===== src/rtl/pe_pkg.sv =====
// Shared types, defaults and the saturating adder for the weight-stationary PE family.
package pe_pkg;

  localparam int unsigned DATA_W_DEF = 8;
  localparam int unsigned ACC_W_DEF  = 32;
  // Internal add width; every legal ACC_W and product fits with headroom.
  localparam int unsigned SAT_W      = 64;

  typedef struct packed {
    logic [SAT_W-1:0] sum;
    logic             ovf;
  } sat_res_t;

  function automatic logic mac_stages_ok(input int unsigned stages);
    return (stages == 1) || (stages == 2);
  endfunction

  // Operands arrive sign-extended to SAT_W; the sum is exact, and w selects the result width
  // against which overflow is judged and clamping is applied.
  function automatic sat_res_t sat_add(input logic [SAT_W-1:0] a,
                                       input logic [SAT_W-1:0] b,
                                       input int unsigned      w,
                                       input logic             sat);
    logic signed [SAT_W:0] s;
    logic signed [SAT_W:0] hi;
    logic [SAT_W-1:0]      max_v;
    sat_res_t              r;
    s     = $signed({a[SAT_W-1], a}) + $signed({b[SAT_W-1], b});
    hi    = s >>> (w - 1);
    max_v = {SAT_W{1'b1}} >> (SAT_W - w + 1);
    r.ovf = !((hi == '0) || (hi == '1));
    if (r.ovf && sat) begin
      r.sum = s[SAT_W] ? ~max_v : max_v;
    end else begin
      r.sum = s[SAT_W-1:0];
    end
    return r;
  endfunction

endpackage


===== src/rtl/pe_mac.sv =====
// Multiply-accumulate datapath: activation extension, signed multiply, optional pipeline
// register, add with wrap or saturation, and a per-cycle overflow strobe.
module pe_mac
  import pe_pkg::*;
#(
  parameter int unsigned DATA_W     = DATA_W_DEF,
  parameter int unsigned ACC_W      = ACC_W_DEF,
  parameter int unsigned MAC_STAGES = 1,
  parameter int unsigned SATURATE   = 0
) (
  input  logic              clk,
  input  logic              rst_n,
  input  logic              en_i,
  input  logic              act_signed_i,
  input  logic [DATA_W-1:0] act_i,
  input  logic              act_valid_i,
  input  logic [DATA_W-1:0] weight_i,
  input  logic [ACC_W-1:0]  psum_i,
  input  logic              psum_valid_i,
  output logic [ACC_W-1:0]  psum_o,
  output logic              psum_valid_o,
  output logic              ovf_o
);

  localparam int unsigned PROD_W = 2 * DATA_W + 1;

  if (!mac_stages_ok(MAC_STAGES) || ACC_W < 2 || ACC_W >= SAT_W || PROD_W >= SAT_W)
  begin : gen_param_err
    $error("pe_mac: illegal parameter combination");
  end

  logic signed [DATA_W:0]   act_ext;
  logic signed [DATA_W:0]   w_ext;
  logic signed [PROD_W-1:0] prod;

  always_comb begin
    act_ext = {act_signed_i & act_i[DATA_W-1], act_i};
    w_ext   = {weight_i[DATA_W-1], weight_i};
    prod    = act_valid_i ? (PROD_W'(act_ext) * PROD_W'(w_ext)) : '0;
  end

  logic [PROD_W-1:0] add_prod;
  logic [ACC_W-1:0]  add_psum;
  logic              add_valid;

  if (MAC_STAGES == 2) begin : gen_pipe
    logic [PROD_W-1:0] prod_q;
    logic [ACC_W-1:0]  psum_q;
    logic              valid_q;

    always_ff @(posedge clk or negedge rst_n) begin
      if (!rst_n) begin
        prod_q  <= '0;
        psum_q  <= '0;
        valid_q <= 1'b0;
      end else if (en_i) begin
        prod_q  <= prod;
        psum_q  <= psum_i;
        valid_q <= psum_valid_i;
      end
    end

    assign add_prod  = prod_q;
    assign add_psum  = psum_q;
    assign add_valid = valid_q;
  end else begin : gen_direct
    assign add_prod  = prod;
    assign add_psum  = psum_i;
    assign add_valid = psum_valid_i;
  end

  // Both operands are widened before the add so that a narrow ACC_W still reports an
  // out-of-range product as overflow instead of silently truncating it.
  sat_res_t res;
  always_comb begin
    res = sat_add({{(SAT_W - PROD_W){add_prod[PROD_W-1]}}, add_prod},
                  {{(SAT_W - ACC_W){add_psum[ACC_W-1]}}, add_psum},
                  ACC_W, SATURATE != 0);
  end

  logic unused_sum_hi;
  assign unused_sum_hi = ^res.sum[SAT_W-1:ACC_W];

  logic [ACC_W-1:0] psum_q, psum_d;
  logic             psum_valid_q, psum_valid_d;

  always_comb begin
    psum_d       = psum_q;
    psum_valid_d = psum_valid_q;
    if (en_i) begin
      psum_d       = res.sum[ACC_W-1:0];
      psum_valid_d = add_valid;
    end
  end

  always_ff @(posedge clk or negedge rst_n) begin
    if (!rst_n) begin
      psum_q       <= '0;
      psum_valid_q <= 1'b0;
    end else begin
      psum_q       <= psum_d;
      psum_valid_q <= psum_valid_d;
    end
  end

  assign psum_o       = psum_q;
  assign psum_valid_o = psum_valid_q;
  assign ovf_o        = en_i & add_valid & res.ovf;

endmodule


===== src/rtl/pe_ws_dbuf.sv =====
// Weight-stationary PE with double-buffered (shadow/active) weights, pass-through
// activation/weight/swap registers and sticky overflow and swap-error flags.
module pe_ws_dbuf
  import pe_pkg::*;
#(
  parameter int unsigned DATA_W     = DATA_W_DEF,
  parameter int unsigned ACC_W      = ACC_W_DEF,
  parameter int unsigned MAC_STAGES = 1,
  parameter int unsigned SATURATE   = 0
) (
  input  logic              clk,
  input  logic              rst_n,
  input  logic              en_i,
  input  logic              act_signed_i,
  input  logic              clear_flags_i,
  input  logic [DATA_W-1:0] w_in_i,
  input  logic              w_in_valid_i,
  output logic [DATA_W-1:0] w_out_o,
  output logic              w_out_valid_o,
  input  logic              swap_in_i,
  output logic              swap_out_o,
  input  logic [DATA_W-1:0] act_in_i,
  input  logic              act_in_valid_i,
  output logic [DATA_W-1:0] act_out_o,
  output logic              act_out_valid_o,
  input  logic [ACC_W-1:0]  psum_in_i,
  input  logic              psum_in_valid_i,
  output logic [ACC_W-1:0]  psum_out_o,
  output logic              psum_out_valid_o,
  output logic              ovf_o,
  output logic              swap_err_o
);

  logic [DATA_W-1:0] shadow_q, shadow_d;
  logic              shadow_full_q, shadow_full_d;
  logic [DATA_W-1:0] active_q, active_d;
  logic              w_out_valid_q, w_out_valid_d;
  logic              swap_out_q, swap_out_d;
  logic [DATA_W-1:0] act_out_q, act_out_d;
  logic              act_out_valid_q, act_out_valid_d;
  logic              ovf_q, ovf_d;
  logic              swap_err_q, swap_err_d;
  logic              mac_ovf;

  // The MAC sees active_q, i.e. the weight before any swap taking effect on this edge.
  pe_mac #(
    .DATA_W     (DATA_W),
    .ACC_W      (ACC_W),
    .MAC_STAGES (MAC_STAGES),
    .SATURATE   (SATURATE)
  ) u_mac (
    .clk          (clk),
    .rst_n        (rst_n),
    .en_i         (en_i),
    .act_signed_i (act_signed_i),
    .act_i        (act_in_i),
    .act_valid_i  (act_in_valid_i),
    .weight_i     (active_q),
    .psum_i       (psum_in_i),
    .psum_valid_i (psum_in_valid_i),
    .psum_o       (psum_out_o),
    .psum_valid_o (psum_out_valid_o),
    .ovf_o        (mac_ovf)
  );

  always_comb begin
    shadow_d        = shadow_q;
    shadow_full_d   = shadow_full_q;
    active_d        = active_q;
    w_out_valid_d   = w_out_valid_q;
    swap_out_d      = swap_out_q;
    act_out_d       = act_out_q;
    act_out_valid_d = act_out_valid_q;
    ovf_d           = ovf_q;
    swap_err_d      = swap_err_q;
    if (en_i) begin
      w_out_valid_d   = w_in_valid_i;
      swap_out_d      = swap_in_i;
      act_out_d       = act_in_i;
      act_out_valid_d = act_in_valid_i;
      if (swap_in_i) begin
        if (shadow_full_q) begin
          active_d      = shadow_q;
          shadow_full_d = 1'b0;
        end else begin
          swap_err_d = 1'b1;
        end
      end
      // A same-edge load refills the shadow just vacated by the swap.
      if (w_in_valid_i) begin
        shadow_d      = w_in_i;
        shadow_full_d = 1'b1;
      end
      if (mac_ovf) begin
        ovf_d = 1'b1;
      end
    end
    if (clear_flags_i) begin
      ovf_d      = 1'b0;
      swap_err_d = 1'b0;
    end
  end

  always_ff @(posedge clk or negedge rst_n) begin
    if (!rst_n) begin
      shadow_q        <= '0;
      shadow_full_q   <= 1'b0;
      active_q        <= '0;
      w_out_valid_q   <= 1'b0;
      swap_out_q      <= 1'b0;
      act_out_q       <= '0;
      act_out_valid_q <= 1'b0;
      ovf_q           <= 1'b0;
      swap_err_q      <= 1'b0;
    end else begin
      shadow_q        <= shadow_d;
      shadow_full_q   <= shadow_full_d;
      active_q        <= active_d;
      w_out_valid_q   <= w_out_valid_d;
      swap_out_q      <= swap_out_d;
      act_out_q       <= act_out_d;
      act_out_valid_q <= act_out_valid_d;
      ovf_q           <= ovf_d;
      swap_err_q      <= swap_err_d;
    end
  end

  assign w_out_o         = shadow_q;
  assign w_out_valid_o   = w_out_valid_q;
  assign swap_out_o      = swap_out_q;
  assign act_out_o       = act_out_q;
  assign act_out_valid_o = act_out_valid_q;
  assign ovf_o           = ovf_q;
  assign swap_err_o      = swap_err_q;

endmodule

===== config.mk =====
export PLATFORM = ihp-sg13g2
export DESIGN_NAME = pe_ws_dbuf
export DESIGN_NICKNAME = d
export VERILOG_FILES = /design/src/rtl/pe_pkg.sv /design/src/rtl/pe_mac.sv /design/src/rtl/pe_ws_dbuf.sv
export SDC_FILE = /design/constraint.sdc
export NUM_CORES = 1
export LEC_CHECK = 0
export ABC_AREA = 0
export BUFFER_PORTS_ARGS = -buffer_cell sg13g2_buf_2
export CAP_MARGIN = 40
export CORE_MARGIN = 35
export CORE_UTILIZATION = 40
export CTS_CLUSTER_SIZE = 4
export DETAILED_ROUTE_END_ITERATION = 6
export PLACE_DENSITY = 0.65
export SYNTH_ARGS = -nofsm -noshare
export SYNTH_HDL_FRONTEND = slang
export SYNTH_SLANG_ARGS = --single-unit

===== constraint.sdc =====
create_clock -name clk -period 5.2 [get_ports clk]
set_input_delay 0.52 -clock clk [delete_from_list [all_inputs] [get_ports clk]]
set_output_delay 0.52 -clock clk [all_outputs]
set_load 0.01 [all_outputs]

==> results of run 1 <==
## layer usage
layer   wire [um]  track usage (%)  up-vias
Metal1          -                -     3798
Metal2      15100             13.9     3260
Metal3      14000             10.3      109
Metal4        560                0        0
Metal5          0                0        -
## area by class of cell
cell class	count	area share, %
sequential	63	20.8
timing repair buffer	177	10.0
clock inverter	1	0.0367
multi-input combinational	850	62.6
clock buffer	17	5.05
inverter	39	1.43
## registers in the layout, summed over array words and instances (netlist names)
name	count
u_mac.psum_o	32
act_out_o	8
active_q	8
w_out_o	8
act_out_valid_o	1
ovf_o	1
shadow_full_q	1
swap_err_o	1
swap_out_o	1
u_mac.psum_valid_o	1
w_out_valid_o	1
## kinds of logic (layout without fill, tap and decap cells)
family          Yosys count  after routing
compound gates          222            222
xor+xnor                146            146
buf+inv                 113            234
flops                    63             63
mux                      63             63
simple gates            419            419
## tightest hold or removal path, delay by kind of cell (launching register included)
family             cells  cell delay, ns
AOI/OAI and AO/OA      1            0.04
DFF                    1            0.18
and+or+nand+nor        1            0.04
## per-stage QoR
step | utilization (%) | worst slack [ns] | hold WS [ns]
floorplan | - | 1.29 | 0.277
global placement | 43.2 | 0.524 | 0.279
detailed placement | 43.2 | 0.438 | 0.283
CTS | 45.5 | 0.712 | 0.293
global route | 45.5 | 0.251 | 0.312
finish | 45.5 | 0.688 | 0.291
## final timing paths
path	endpoint	slack, ns	cells past startpoint
worst max-delay path	u_mac.psum_o[30]	0.69	27
worst min-delay path	u_mac.psum_o[13]	0.29	2
worst max register to register	u_mac.psum_o[29]	0.74	24
worst min register to register	u_mac.psum_o[13]	0.29	2
max in group asynchronous	u_mac.psum_o[1]	3.91	4
min in group asynchronous	u_mac.psum_o[22]	0.43	1
## layout by cell type (no fill, tap or decap), drive strengths merged, types with 2 or more instances in the layout
cell / Yosys / layout
inv: 39 / 40
o21ai: 85 / 85
a21o: 25 / 25
nand4: 22 / 22
and3: 9 / 9
nor2b: 9 / 9
mux2: 62 / 62
a21oi: 72 / 72
or4: 4 / 4
nand3b: 10 / 10
a221oi: 17 / 17
nand2: 122 / 122
xnor2: 109 / 109
nor4: 9 / 9
nand3: 33 / 33
nand2b: 30 / 30
or3: 8 / 8
nor2: 82 / 82
or2: 20 / 20
dfrbpq: 63 / 63
a22oi: 23 / 23
nor3: 30 / 30
xor2: 37 / 37
and4: 2 / 2
and2: 29 / 29
buf: 74 / 194
==> results.md, run 1 <==
- Register area share after synthesis: 22.9%
- Hold-fix buffers, CTS: 0
- Hold crit path type: reg2reg
- Worst-Margin Slew: 0.429 ns
- Multiplexer share of the synthesized area: 8.63%
- Setup Buffers After CTS: 0
- Top-area cell type share of the netlist area: 22.9%
- Post-DP HPWL: 25.0 mm
- Worst R2R Start: active_q[6]
- Max Slew Vio Count: 0
- Simple-gate share of the synthesized area: 27.7%
- DIE HEIGHT: 254 um
- I/O Buffers: 110
- Router iterations before antenna repair: 4
- Tapcell count: 0
- Die width: 254 um
- Hold Vio Cnt, Final: 0
- Site Rows: 47
- Clock transition at the registers of the reported paths: 0.03 ns
- Routed WL: 29.7 mm
- Synth Register Bits: 63
- Final #Nets: 1205
- H-tree depth: 4
- WP buf/inv: 4
- Distinct cell type count after synthesis: 37
- RSZ-0062 raised after global routing: no
- Ys flop type: dfrbpq_1
- Post_cts resized: 0
- Max incr delay on CP: 0.27 ns
- Synthesis-to-layout area growth: 9.96%
- Syn Area/Cell: 13.1 um2
- Post-route ant nets: 0
- Startpoint types: input port
- Largest net degree at the start of global routing: 17
- Most frequent CP cell: a21o_1
- Largest family of logic cells by synthesized area: simple AND/OR/NAND/NOR gates
- I/O pins: 111
- GRT Util Overall: 5.99%
- Fmax: 222 MHz
- Failing checks: fanout limit
- Vias in the first global route: 7153
- Post-Layout Cell Count: 1147
- Post-synthesis xor/xnor area fraction: 15.7%
- Worst clock skew: 0.00461 ns
- CP endpoint kind: flip-flop
- Critical path class: in2reg
- Slowest CP cell: a221oi_1
- Area of the die: 64300 um2
- First-pass GRT wire length: 45.9 mm
- Synth top area cells: dfrbpq_1 (23%), xnor2_1 (12%), mux2_1 (8.3%), nand2_1 (6.2%), o21ai_1 (5.7%)
- Net Count, Synth: 1083
- Diodes inserted: 0
- Status: complete, but fails checks
- Area post-placement: 14100 um2
- Vias per cell: 6.25
- Pins over their fanout limit: 1
- Largest delay contributor family on the critical path: compound AO/OA/AOI/OAI gates
- Clock Path Buffers: 2
- DRC: 0
- CTS root buffer: buf_8
- CP Launch Point: act_in_i[0]
- Time the worst path needs with I/O delays and setup: 4.51 ns
- Vias: 7167
- Fillers: 2023
- Cell with the most instances after synthesis: nand2_1
- Compound-Gate Fraction of Synth Area: 16.8%
- Worst-skew pair later-pin latency: 0.29 ns
- Overflow after GRT: 0
- Mapped Area: 13500 um2
- TritonCTS clock tree: built
- Initial antenna violation count: 0
- Data arrival, critical path: 4.68 ns
- Worst EP required: 5.37 ns
- Max_cap viols: 0
- Tcrit/Tclk final: 86.8%
- Leading area contributor after synthesis: dfrbpq_1
- Dpl cells: 1129
- Gpl congestion: 0.527
- TritonCTS Sinks: 63
- CTS Buf Count: 17
- Drt wl/cell: 25.9 um
- Hold_sp: u_mac.psum_o[13]
- Area occupied by multi-input gates: 9290 um2
- Syn Inst Count: 1026
- Critical path fanouts, max: 8
- Worst relative slew slack: 82.9%
- Share of layout cells above drive strength 1: 13.2%
- Sum Neg Setup Slack: 0 ns
- FF/Latch Area: 3090 um2
- 1st-iter DRT viols: 307
- Initial Util: 41.4%
- Core Region: 32600 um2
- Design Area, Final: 14800 um2
- Synthesis Warnings: 1
- Top cells by count, synth: nand2_1 (116), xnor2_1 (109), o21ai_1 (85)
- Final setup viols: 0
Power of run 1 is not shown: default switching activity piles up to over one toggle a cycle in this logic, so the estimate is an artifact.
==> run 2, diff against run 1 <==
--- a/config.mk
+++ b/config.mk
@@ -6,13 +6,13 @@
 export NUM_CORES = 1
 export LEC_CHECK = 0
 export ABC_AREA = 0
-export BUFFER_PORTS_ARGS = -buffer_cell sg13g2_buf_2
 export CAP_MARGIN = 40
-export CORE_MARGIN = 35
+export CORE_MARGIN = 24
 export CORE_UTILIZATION = 40
 export CTS_CLUSTER_SIZE = 4
 export DETAILED_ROUTE_END_ITERATION = 6
-export PLACE_DENSITY = 0.65
+export DONT_BUFFER_PORTS = 1
+export PLACE_DENSITY = 0.61
 export SYNTH_ARGS = -nofsm -noshare
 export SYNTH_HDL_FRONTEND = slang
 export SYNTH_SLANG_ARGS = --single-unit
==> run 2 against run 1 <==
Compared with the run above: the run still ends with fanout limit unresolved; setup slack improved by 0.064 ns; via count fell by 7.1%; sequential share of layout area up 2.0 points; worst hold slack worse by 0.010 ns.
==> results.md, run 2 (synthesized netlist as in run 1, its figures left out) <==
- Status: complete, but fails checks
- Failing checks: fanout limit
- Most common cell after layout, fill and taps aside: nand2_1
- Site Rows: 47 (unchanged)
- Metal3 GRT Util: 12.4% (+2.0 points)
- Area occupied by multi-input gates: 9290 um2 (unchanged)
- Worst-skew pair later-pin latency: 0.29 ns (about the same)
- Setup Buffers After CTS: 0 (unchanged)
- Worst clock skew: 0.00685 ns (+0.00225 ns)
- R2r setup slk: 0.75 ns (about the same)
- Worst R2R Start: active_q[2]
- Max reg flops: 32 (unchanged)
- Worst-Margin Slew: 0.457 ns (+0.0279 ns)
- Metal2 Usage GRT: 14.6% (+0.73 points)
- Vias in the first global route: 6633 (-7.3%)
- CP Launch Point: active_q[2]
- RSZ-0062 raised after global routing: no
- H-tree depth: 4 (unchanged)
- Worst Reg-to-Reg Cells: 24 (unchanged)
- Final #Nets: 1054 (-13%)
- Largest net degree at the start of global routing: 64 (+47)
- Data arrival, critical path: 4.61 ns (-0.07 ns)
- Area of the die: 53600 um2 (-17%)
- Routed WL: 27.7 mm (-6.7%)
- Gpl congestion: 0.513 (-2.6%)
- TritonCTS clock tree: built
- Worst EP required: 5.36 ns (about the same)
- Fmax: 225 MHz (+1.4%)
- 1st-iter DRT viols: 316 (+2.9%)
- Max Slew Vio Count: 0 (unchanged)
- Share of layout cells above drive strength 1: 4.22% (-8.9 points)
- Post-DP HPWL: 21.8 mm (-13%)
- Tcrit/Tclk final: 85.5% (-1.2 points)
- Startpoint types: flip-flop
- Final setup viols: 0 (unchanged)
- Max_cap viols: 0 (unchanged)
- Cells along the critical path: buf_1, buf_1, and2_1, xnor2_1, o21ai_1, nand2_1, xnor2_1, xnor2_1, a221oi_1, nor2_1, xor2_1, nand2b_1, o21ai_1, nor3_1, a21oi_1, or2_1, a221oi_1, a21oi_1, or4_1, nand2b_2, a21oi_2, nor3_2, mux2_1, o21ai_1
- I/O pins: 111 (unchanged)
- Post_cts resized: 0 (unchanged)
- Tapcell count: 0 (unchanged)
- Largest delay contributor family on the critical path: simple AND/OR/NAND/NOR gates
- Time the worst path needs with I/O delays and setup: 4.45 ns (-0.0643 ns)
- Routed Metal2 length: 13.2 mm (-13%)
- Router iterations before antenna repair: 4 (unchanged)
- I/O Buffers: 0 (-100%)
- Hold Crit Endpoint: ovf_o
- Final Util: 41.5% (-4.0 points)
- Slowest CP cell: a221oi_1
- DIE HEIGHT: 232 um (-8.7%)
- Metal3 routed WL: 14.0 mm (+0.15%)
- Clock Path Buffers: 2 (unchanged)
- Diodes inserted: 0 (unchanged)
- Critical path class: reg2reg
- Synthesis-to-layout area growth: 0.363%
- Reg2reg end: u_mac.psum_o[29]
- Vias: 6661 (-7.1%)
- Hold_sp: clear_flags_i
- Fillers: 2043 (+0.99%)
- DRC: 0 (unchanged)
- Max incr delay on CP: 0.39 ns (+0.12 ns)
- First-pass GRT wire length: 42.9 mm (-6.5%)
- Hold crit path type: in2reg
- Metal4 Track Usage GR: 0% (unchanged)
- Sum Neg Setup Slack: 0 ns (unchanged)
- TritonCTS Sinks: 63 (unchanged)
- Commonest non-fill, non-tap cells in the layout: nand2_1 (116), xnor2_1 (109), o21ai_1 (85)
- CTS Buf Count: 17 (unchanged)
- Hold-fix buffers, CTS: 0 (unchanged)
- GRT Util Overall: 6.71% (+0.72 points)
- CP endpoint kind: flip-flop
- Pins over their fanout limit: 1 (unchanged)
- Initial antenna violation count: 0 (unchanged)
- Die width: 232 um (-8.7%)
- Core Region: 32600 um2 (unchanged)
- WP buf/inv: 2 (-2)
- Hold Path Cell Cnt: 1 (-1)
- FF/Latch Area: 3090 um2 (unchanged)
- Post-route ant nets: 0 (unchanged)
- Metal4 WL: 498 um (-11%)
- Clock transition at the registers of the reported paths: 0.03 ns (about the same)
- Drt wl/cell: 27.8 um (+7.4%)
- CTS root buffer: buf_8
- Critical path fanouts, max: 8 (unchanged)
- Worst relative slew slack: 81.8% (-1.1 points)
- Initial Util: 41.4% (unchanged)
- Vias per cell: 6.69 (+7.0%)
- Hold Vio Cnt, Final: 0 (unchanged)
- Overflow after GRT: 0 (unchanged)
- Busiest grt layer: Metal2
## run 2: stage by stage
step	setup WS [ns]	area (um2)	hold WS, ns	cells
after floorplan	1.29	13500	0.277	1026
after global placement	0.813	12800	0.294	978
after detailed placement	0.754	12800	0.296	978
after CTS	0.774	13500	0.261	996
after global routing	0.289	13500	0.258	996
final	0.752	13500	0.281	996
## run 2: per-layer routing
layer / vias to the layer above / share of wire [%]
Metal1: 3493 / -
Metal2: 3065 / 48
Metal3: 103 / 51
Metal4: 0 / 1.8
Metal5: - / 0
## run 2: how the worst max path moves through the flow
stage                        to  slack, ns  cells after the start
3_3_place_gp   u_mac.psum_o[29]       0.81                     22
3_5_place_dp   u_mac.psum_o[29]       0.75                     22
4_1_cts        u_mac.psum_o[29]       0.77                     24
2_1_floorplan  u_mac.psum_o[30]       1.29                     27
6_report       u_mac.psum_o[29]       0.75                     24
5_1_grt        u_mac.psum_o[29]       0.29                     24
## run 2: layout make-up
type / count / area share, %
repair buffers: 26 / 1.42
multi-input cells: 850 / 68.6
flip-flops and latches: 63 / 22.8
clock buffers: 17 / 5.54
inverters: 39 / 1.57
clock inverters: 1 / 0.0402
## run 2: worst register-to-register path, stage delays in order (launching register included)
cell and delay [ns]:
dfrbpq_1 0.24, buf_1 0.18, buf_1 0.20, and2_1 0.16
xnor2_1 0.09, o21ai_1 0.20, nand2_1 0.13, xnor2_1 0.22
xnor2_1 0.22, a221oi_1 0.12, nor2_1 0.14, xor2_1 0.25
nand2b_1 0.13, o21ai_1 0.06, nor3_1 0.17, a21oi_1 0.19
or2_1 0.16, a221oi_1 0.39, a21oi_1 0.14, or4_1 0.33
nand2b_2 0.07, a21oi_2 0.10, nor3_2 0.17, mux2_1 0.20
o21ai_1 0.07
Power of run 2 is left out for the same reason.
==> run 3, diff against run 2 <==
--- a/config.mk
+++ b/config.mk
@@ -9,10 +9,11 @@
 export CAP_MARGIN = 40
 export CORE_MARGIN = 24
 export CORE_UTILIZATION = 40
+export CTS_BUF_LIST = sg13g2_buf_16
 export CTS_CLUSTER_SIZE = 4
 export DETAILED_ROUTE_END_ITERATION = 6
 export DONT_BUFFER_PORTS = 1
-export PLACE_DENSITY = 0.61
+export PLACE_DENSITY = 0.63
 export SYNTH_ARGS = -nofsm -noshare
 export SYNTH_HDL_FRONTEND = slang
 export SYNTH_SLANG_ARGS = --single-unit
==> constraint.sdc (replaced) <==
create_clock -name clk -period 3.75 [get_ports clk]
set_input_delay 0.375 -clock clk [delete_from_list [all_inputs] [get_ports clk]]
set_output_delay 0.375 -clock clk [all_outputs]
set_load 0.01 [all_outputs]
==> run 3 against run 2 <==
Compared with the run above: the flow still finishes with violations (fanout limit); first-iteration DRC count grew 13%; die area is the same; critical path type unchanged; count of clock-buffer cells in the layout is the same; wire length is 6.8% higher; register-to-register slack worse by 0.68 ns; critical path depth up 4; setup slack lost 0.68 ns; global-route usage is 0.37 points higher; flip-flop and latch count did not move; worst hold slack worse by 0.064 ns; critical endpoint is now u_mac.psum_o[24].
==> results.md, run 3 (synthesized netlist as in run 1, its figures left out) <==
- CTS root buffer: buf_16
- Slowest CP cell: xor2_1
- Time the worst path needs with I/O delays and setup: 3.68 ns (-0.769 ns)
- Post-route ant nets: 0 (unchanged)
- Worst-Margin Slew: 0.477 ns (+0.0200 ns)
- Hold crit path type: in2reg
- Failing checks: fanout limit
- Most common cell after layout, fill and taps aside: buf_1
- Startpoint types: flip-flop
- First-pass GRT wire length: 45.8 mm (+6.6%)
- 1st-iter DRT viols: 357 (+13%)
- Pins over their fanout limit: 1 (unchanged)
- Vias per cell: 6.15 (-8.1%)
- Largest delay contributor family on the critical path: compound AO/OA/AOI/OAI gates
- Fmax: 272 MHz (+21%)
- Final Worst Setup Slack: 0.0713 ns (-0.681 ns)
- Clock transition at the registers of the reported paths: 0.02 ns (about the same)
- Gpl congestion: 0.513 (-0.14%)
- Area occupied by multi-input gates: 9390 um2 (+1.2%)
- Commonest non-fill, non-tap cells in the layout: buf_1 (185), xnor2_1 (109), nand2_1 (108)
- Initial Util: 41.4% (unchanged)
- I/O Buffers: 0 (unchanged)
- I/O pins: 111 (unchanged)
- Final Util: 47.3% (+5.8 points)
- Post-DP HPWL: 23.2 mm (+6.6%)
- Routed WL: 29.6 mm (+6.8%)
- Critical path fanouts, max: 8 (unchanged)
- Clock Path Buffers: 2 (unchanged)
- Worst-skew pair later-pin latency: 0.21 ns (-0.08 ns)
- Final setup viols: 0 (unchanged)
- CP endpoint kind: flip-flop
- H-tree depth: 4 (unchanged)
- Vias in the first global route: 7292 (+9.9%)
- Hold-fix buffers, CTS: 0 (unchanged)
- Sum Neg Setup Slack: 0 ns (unchanged)
- Final #Nets: 1260 (+20%)
- Fillers: 2000 (-2.1%)
- Post-Layout Cell Count: 1202 (+21%)
- Drt wl/cell: 24.6 um (-11%)
- Router iterations before antenna repair: 4 (unchanged)
- Vias: 7389 (+11%)
- Core Region: 32600 um2 (unchanged)
- Site Rows: 47 (unchanged)
- DRC: 0 (unchanged)
- Critical path class: reg2reg
- Max incr delay on CP: 0.21 ns (-0.18 ns)
- RSZ-0062 raised after global routing: yes
- Worst slack, placed: -0.117 ns (-0.871 ns)
- Largest net degree at the start of global routing: 64 (unchanged)
- Max reg flops: 32 (unchanged)
- CTS Buf Count: 17 (unchanged)
- Worst relative slew slack: 81.0% (-0.80 points)
- Worst clock skew: 0.00607 ns (-0.000779 ns)
- Dpl cells: 1146 (+17%)
- Share of layout cells above drive strength 1: 9.82% (+5.6 points)
- Area of the die: 53600 um2 (unchanged)
- Die width: 232 um (unchanged)
- TritonCTS clock tree: built
- Tapcell count: 0 (unchanged)
- Hold Vio Cnt, Final: 0 (unchanged)
- Synthesis-to-layout area growth: 14.4%
- WP buf/inv: 5 (+3)
- Data arrival, critical path: 3.77 ns (-0.84 ns)
- GRT Util Overall: 7.09% (+0.37 points)
- Tcrit/Tclk final: 98.1% (+13 points)
- Status: complete, but fails checks
- DIE HEIGHT: 232 um (unchanged)
- TritonCTS Sinks: 63 (unchanged)
- Max_cap viols: 0 (unchanged)
- Initial antenna violation count: 0 (unchanged)
- Worst EP required: 3.84 ns (-1.52 ns)
- Max Slew Vio Count: 0 (unchanged)
- Diodes inserted: 0 (unchanged)
- Overflow after GRT: 0 (unchanged)
- FF/Latch Area: 3100 um2 (+0.41%)
-- run 3: changes by cell type in the layout (fill, tap and decap cells not counted), moves of 7 or more --
cell,change
nand2_2,+8
dfrbpq_2,+7
buf_8,+9
nand2_1,-8
buf_1,+161
buf_2,+31
dfrbpq_1,-7
-- run 3: final timing paths --
check | start | endpoint | slack (ns) | depth (start not counted)
worst min-delay path | clear_flags_i | ovf_o | 0.22 | 1
max in group asynchronous | rst_n | act_out_o[7] | 3.43 | 0
min in group asynchronous | rst_n | u_mac.psum_o[21] | 0.27 | 0
worst max register to register | active_q[2] | u_mac.psum_o[24] | 0.07 | 28
worst min register to register | shadow_full_q | shadow_full_q | 0.31 | 2
worst max-delay path | active_q[2] | u_mac.psum_o[24] | 0.07 | 28
-- run 3: stage by stage --
stage	area, um2	hold slack (ns)
3_5_place_dp	14200	0.311
4_1_cts	15000	0.194
3_3_place_gp	14200	0.297
2_1_floorplan	13500	0.277
6_report	15400	0.217
5_1_grt	15400	0.196
-- run 3: cell type report --
type,instances,share of cell area (%)
inverter,39,1.38
clock inverter,1,0.0353
clock buffer,17,5.00
sequential,63,20.1
timing repair buffer,232,12.6
multi-input combinational,850,60.9
-- run 3: what timing repair did --
action | 4_1_cts | 5_1_grt
setup endpoints to repair | 14 | 18
endpoints found under the hold margin | 0 | 0
setup buffers | 11 | 27
gates resized for setup | 7 | 42
pin swaps | 13 | 71
-- run 3: metal layers --
| metal | vias to the layer above | global-route usage [%] | wire length (um) |
|---|---|---|---|
| Metal3 | 142 | 12.9 | 14300 |
| Metal1 | 3907 | - | - |
| Metal5 | - | 0 | 0 |
| Metal2 | 3340 | 15.7 | 14500 |
| Metal4 | 0 | 0 | 814 |
Power of run 3 is left out for the same reason.
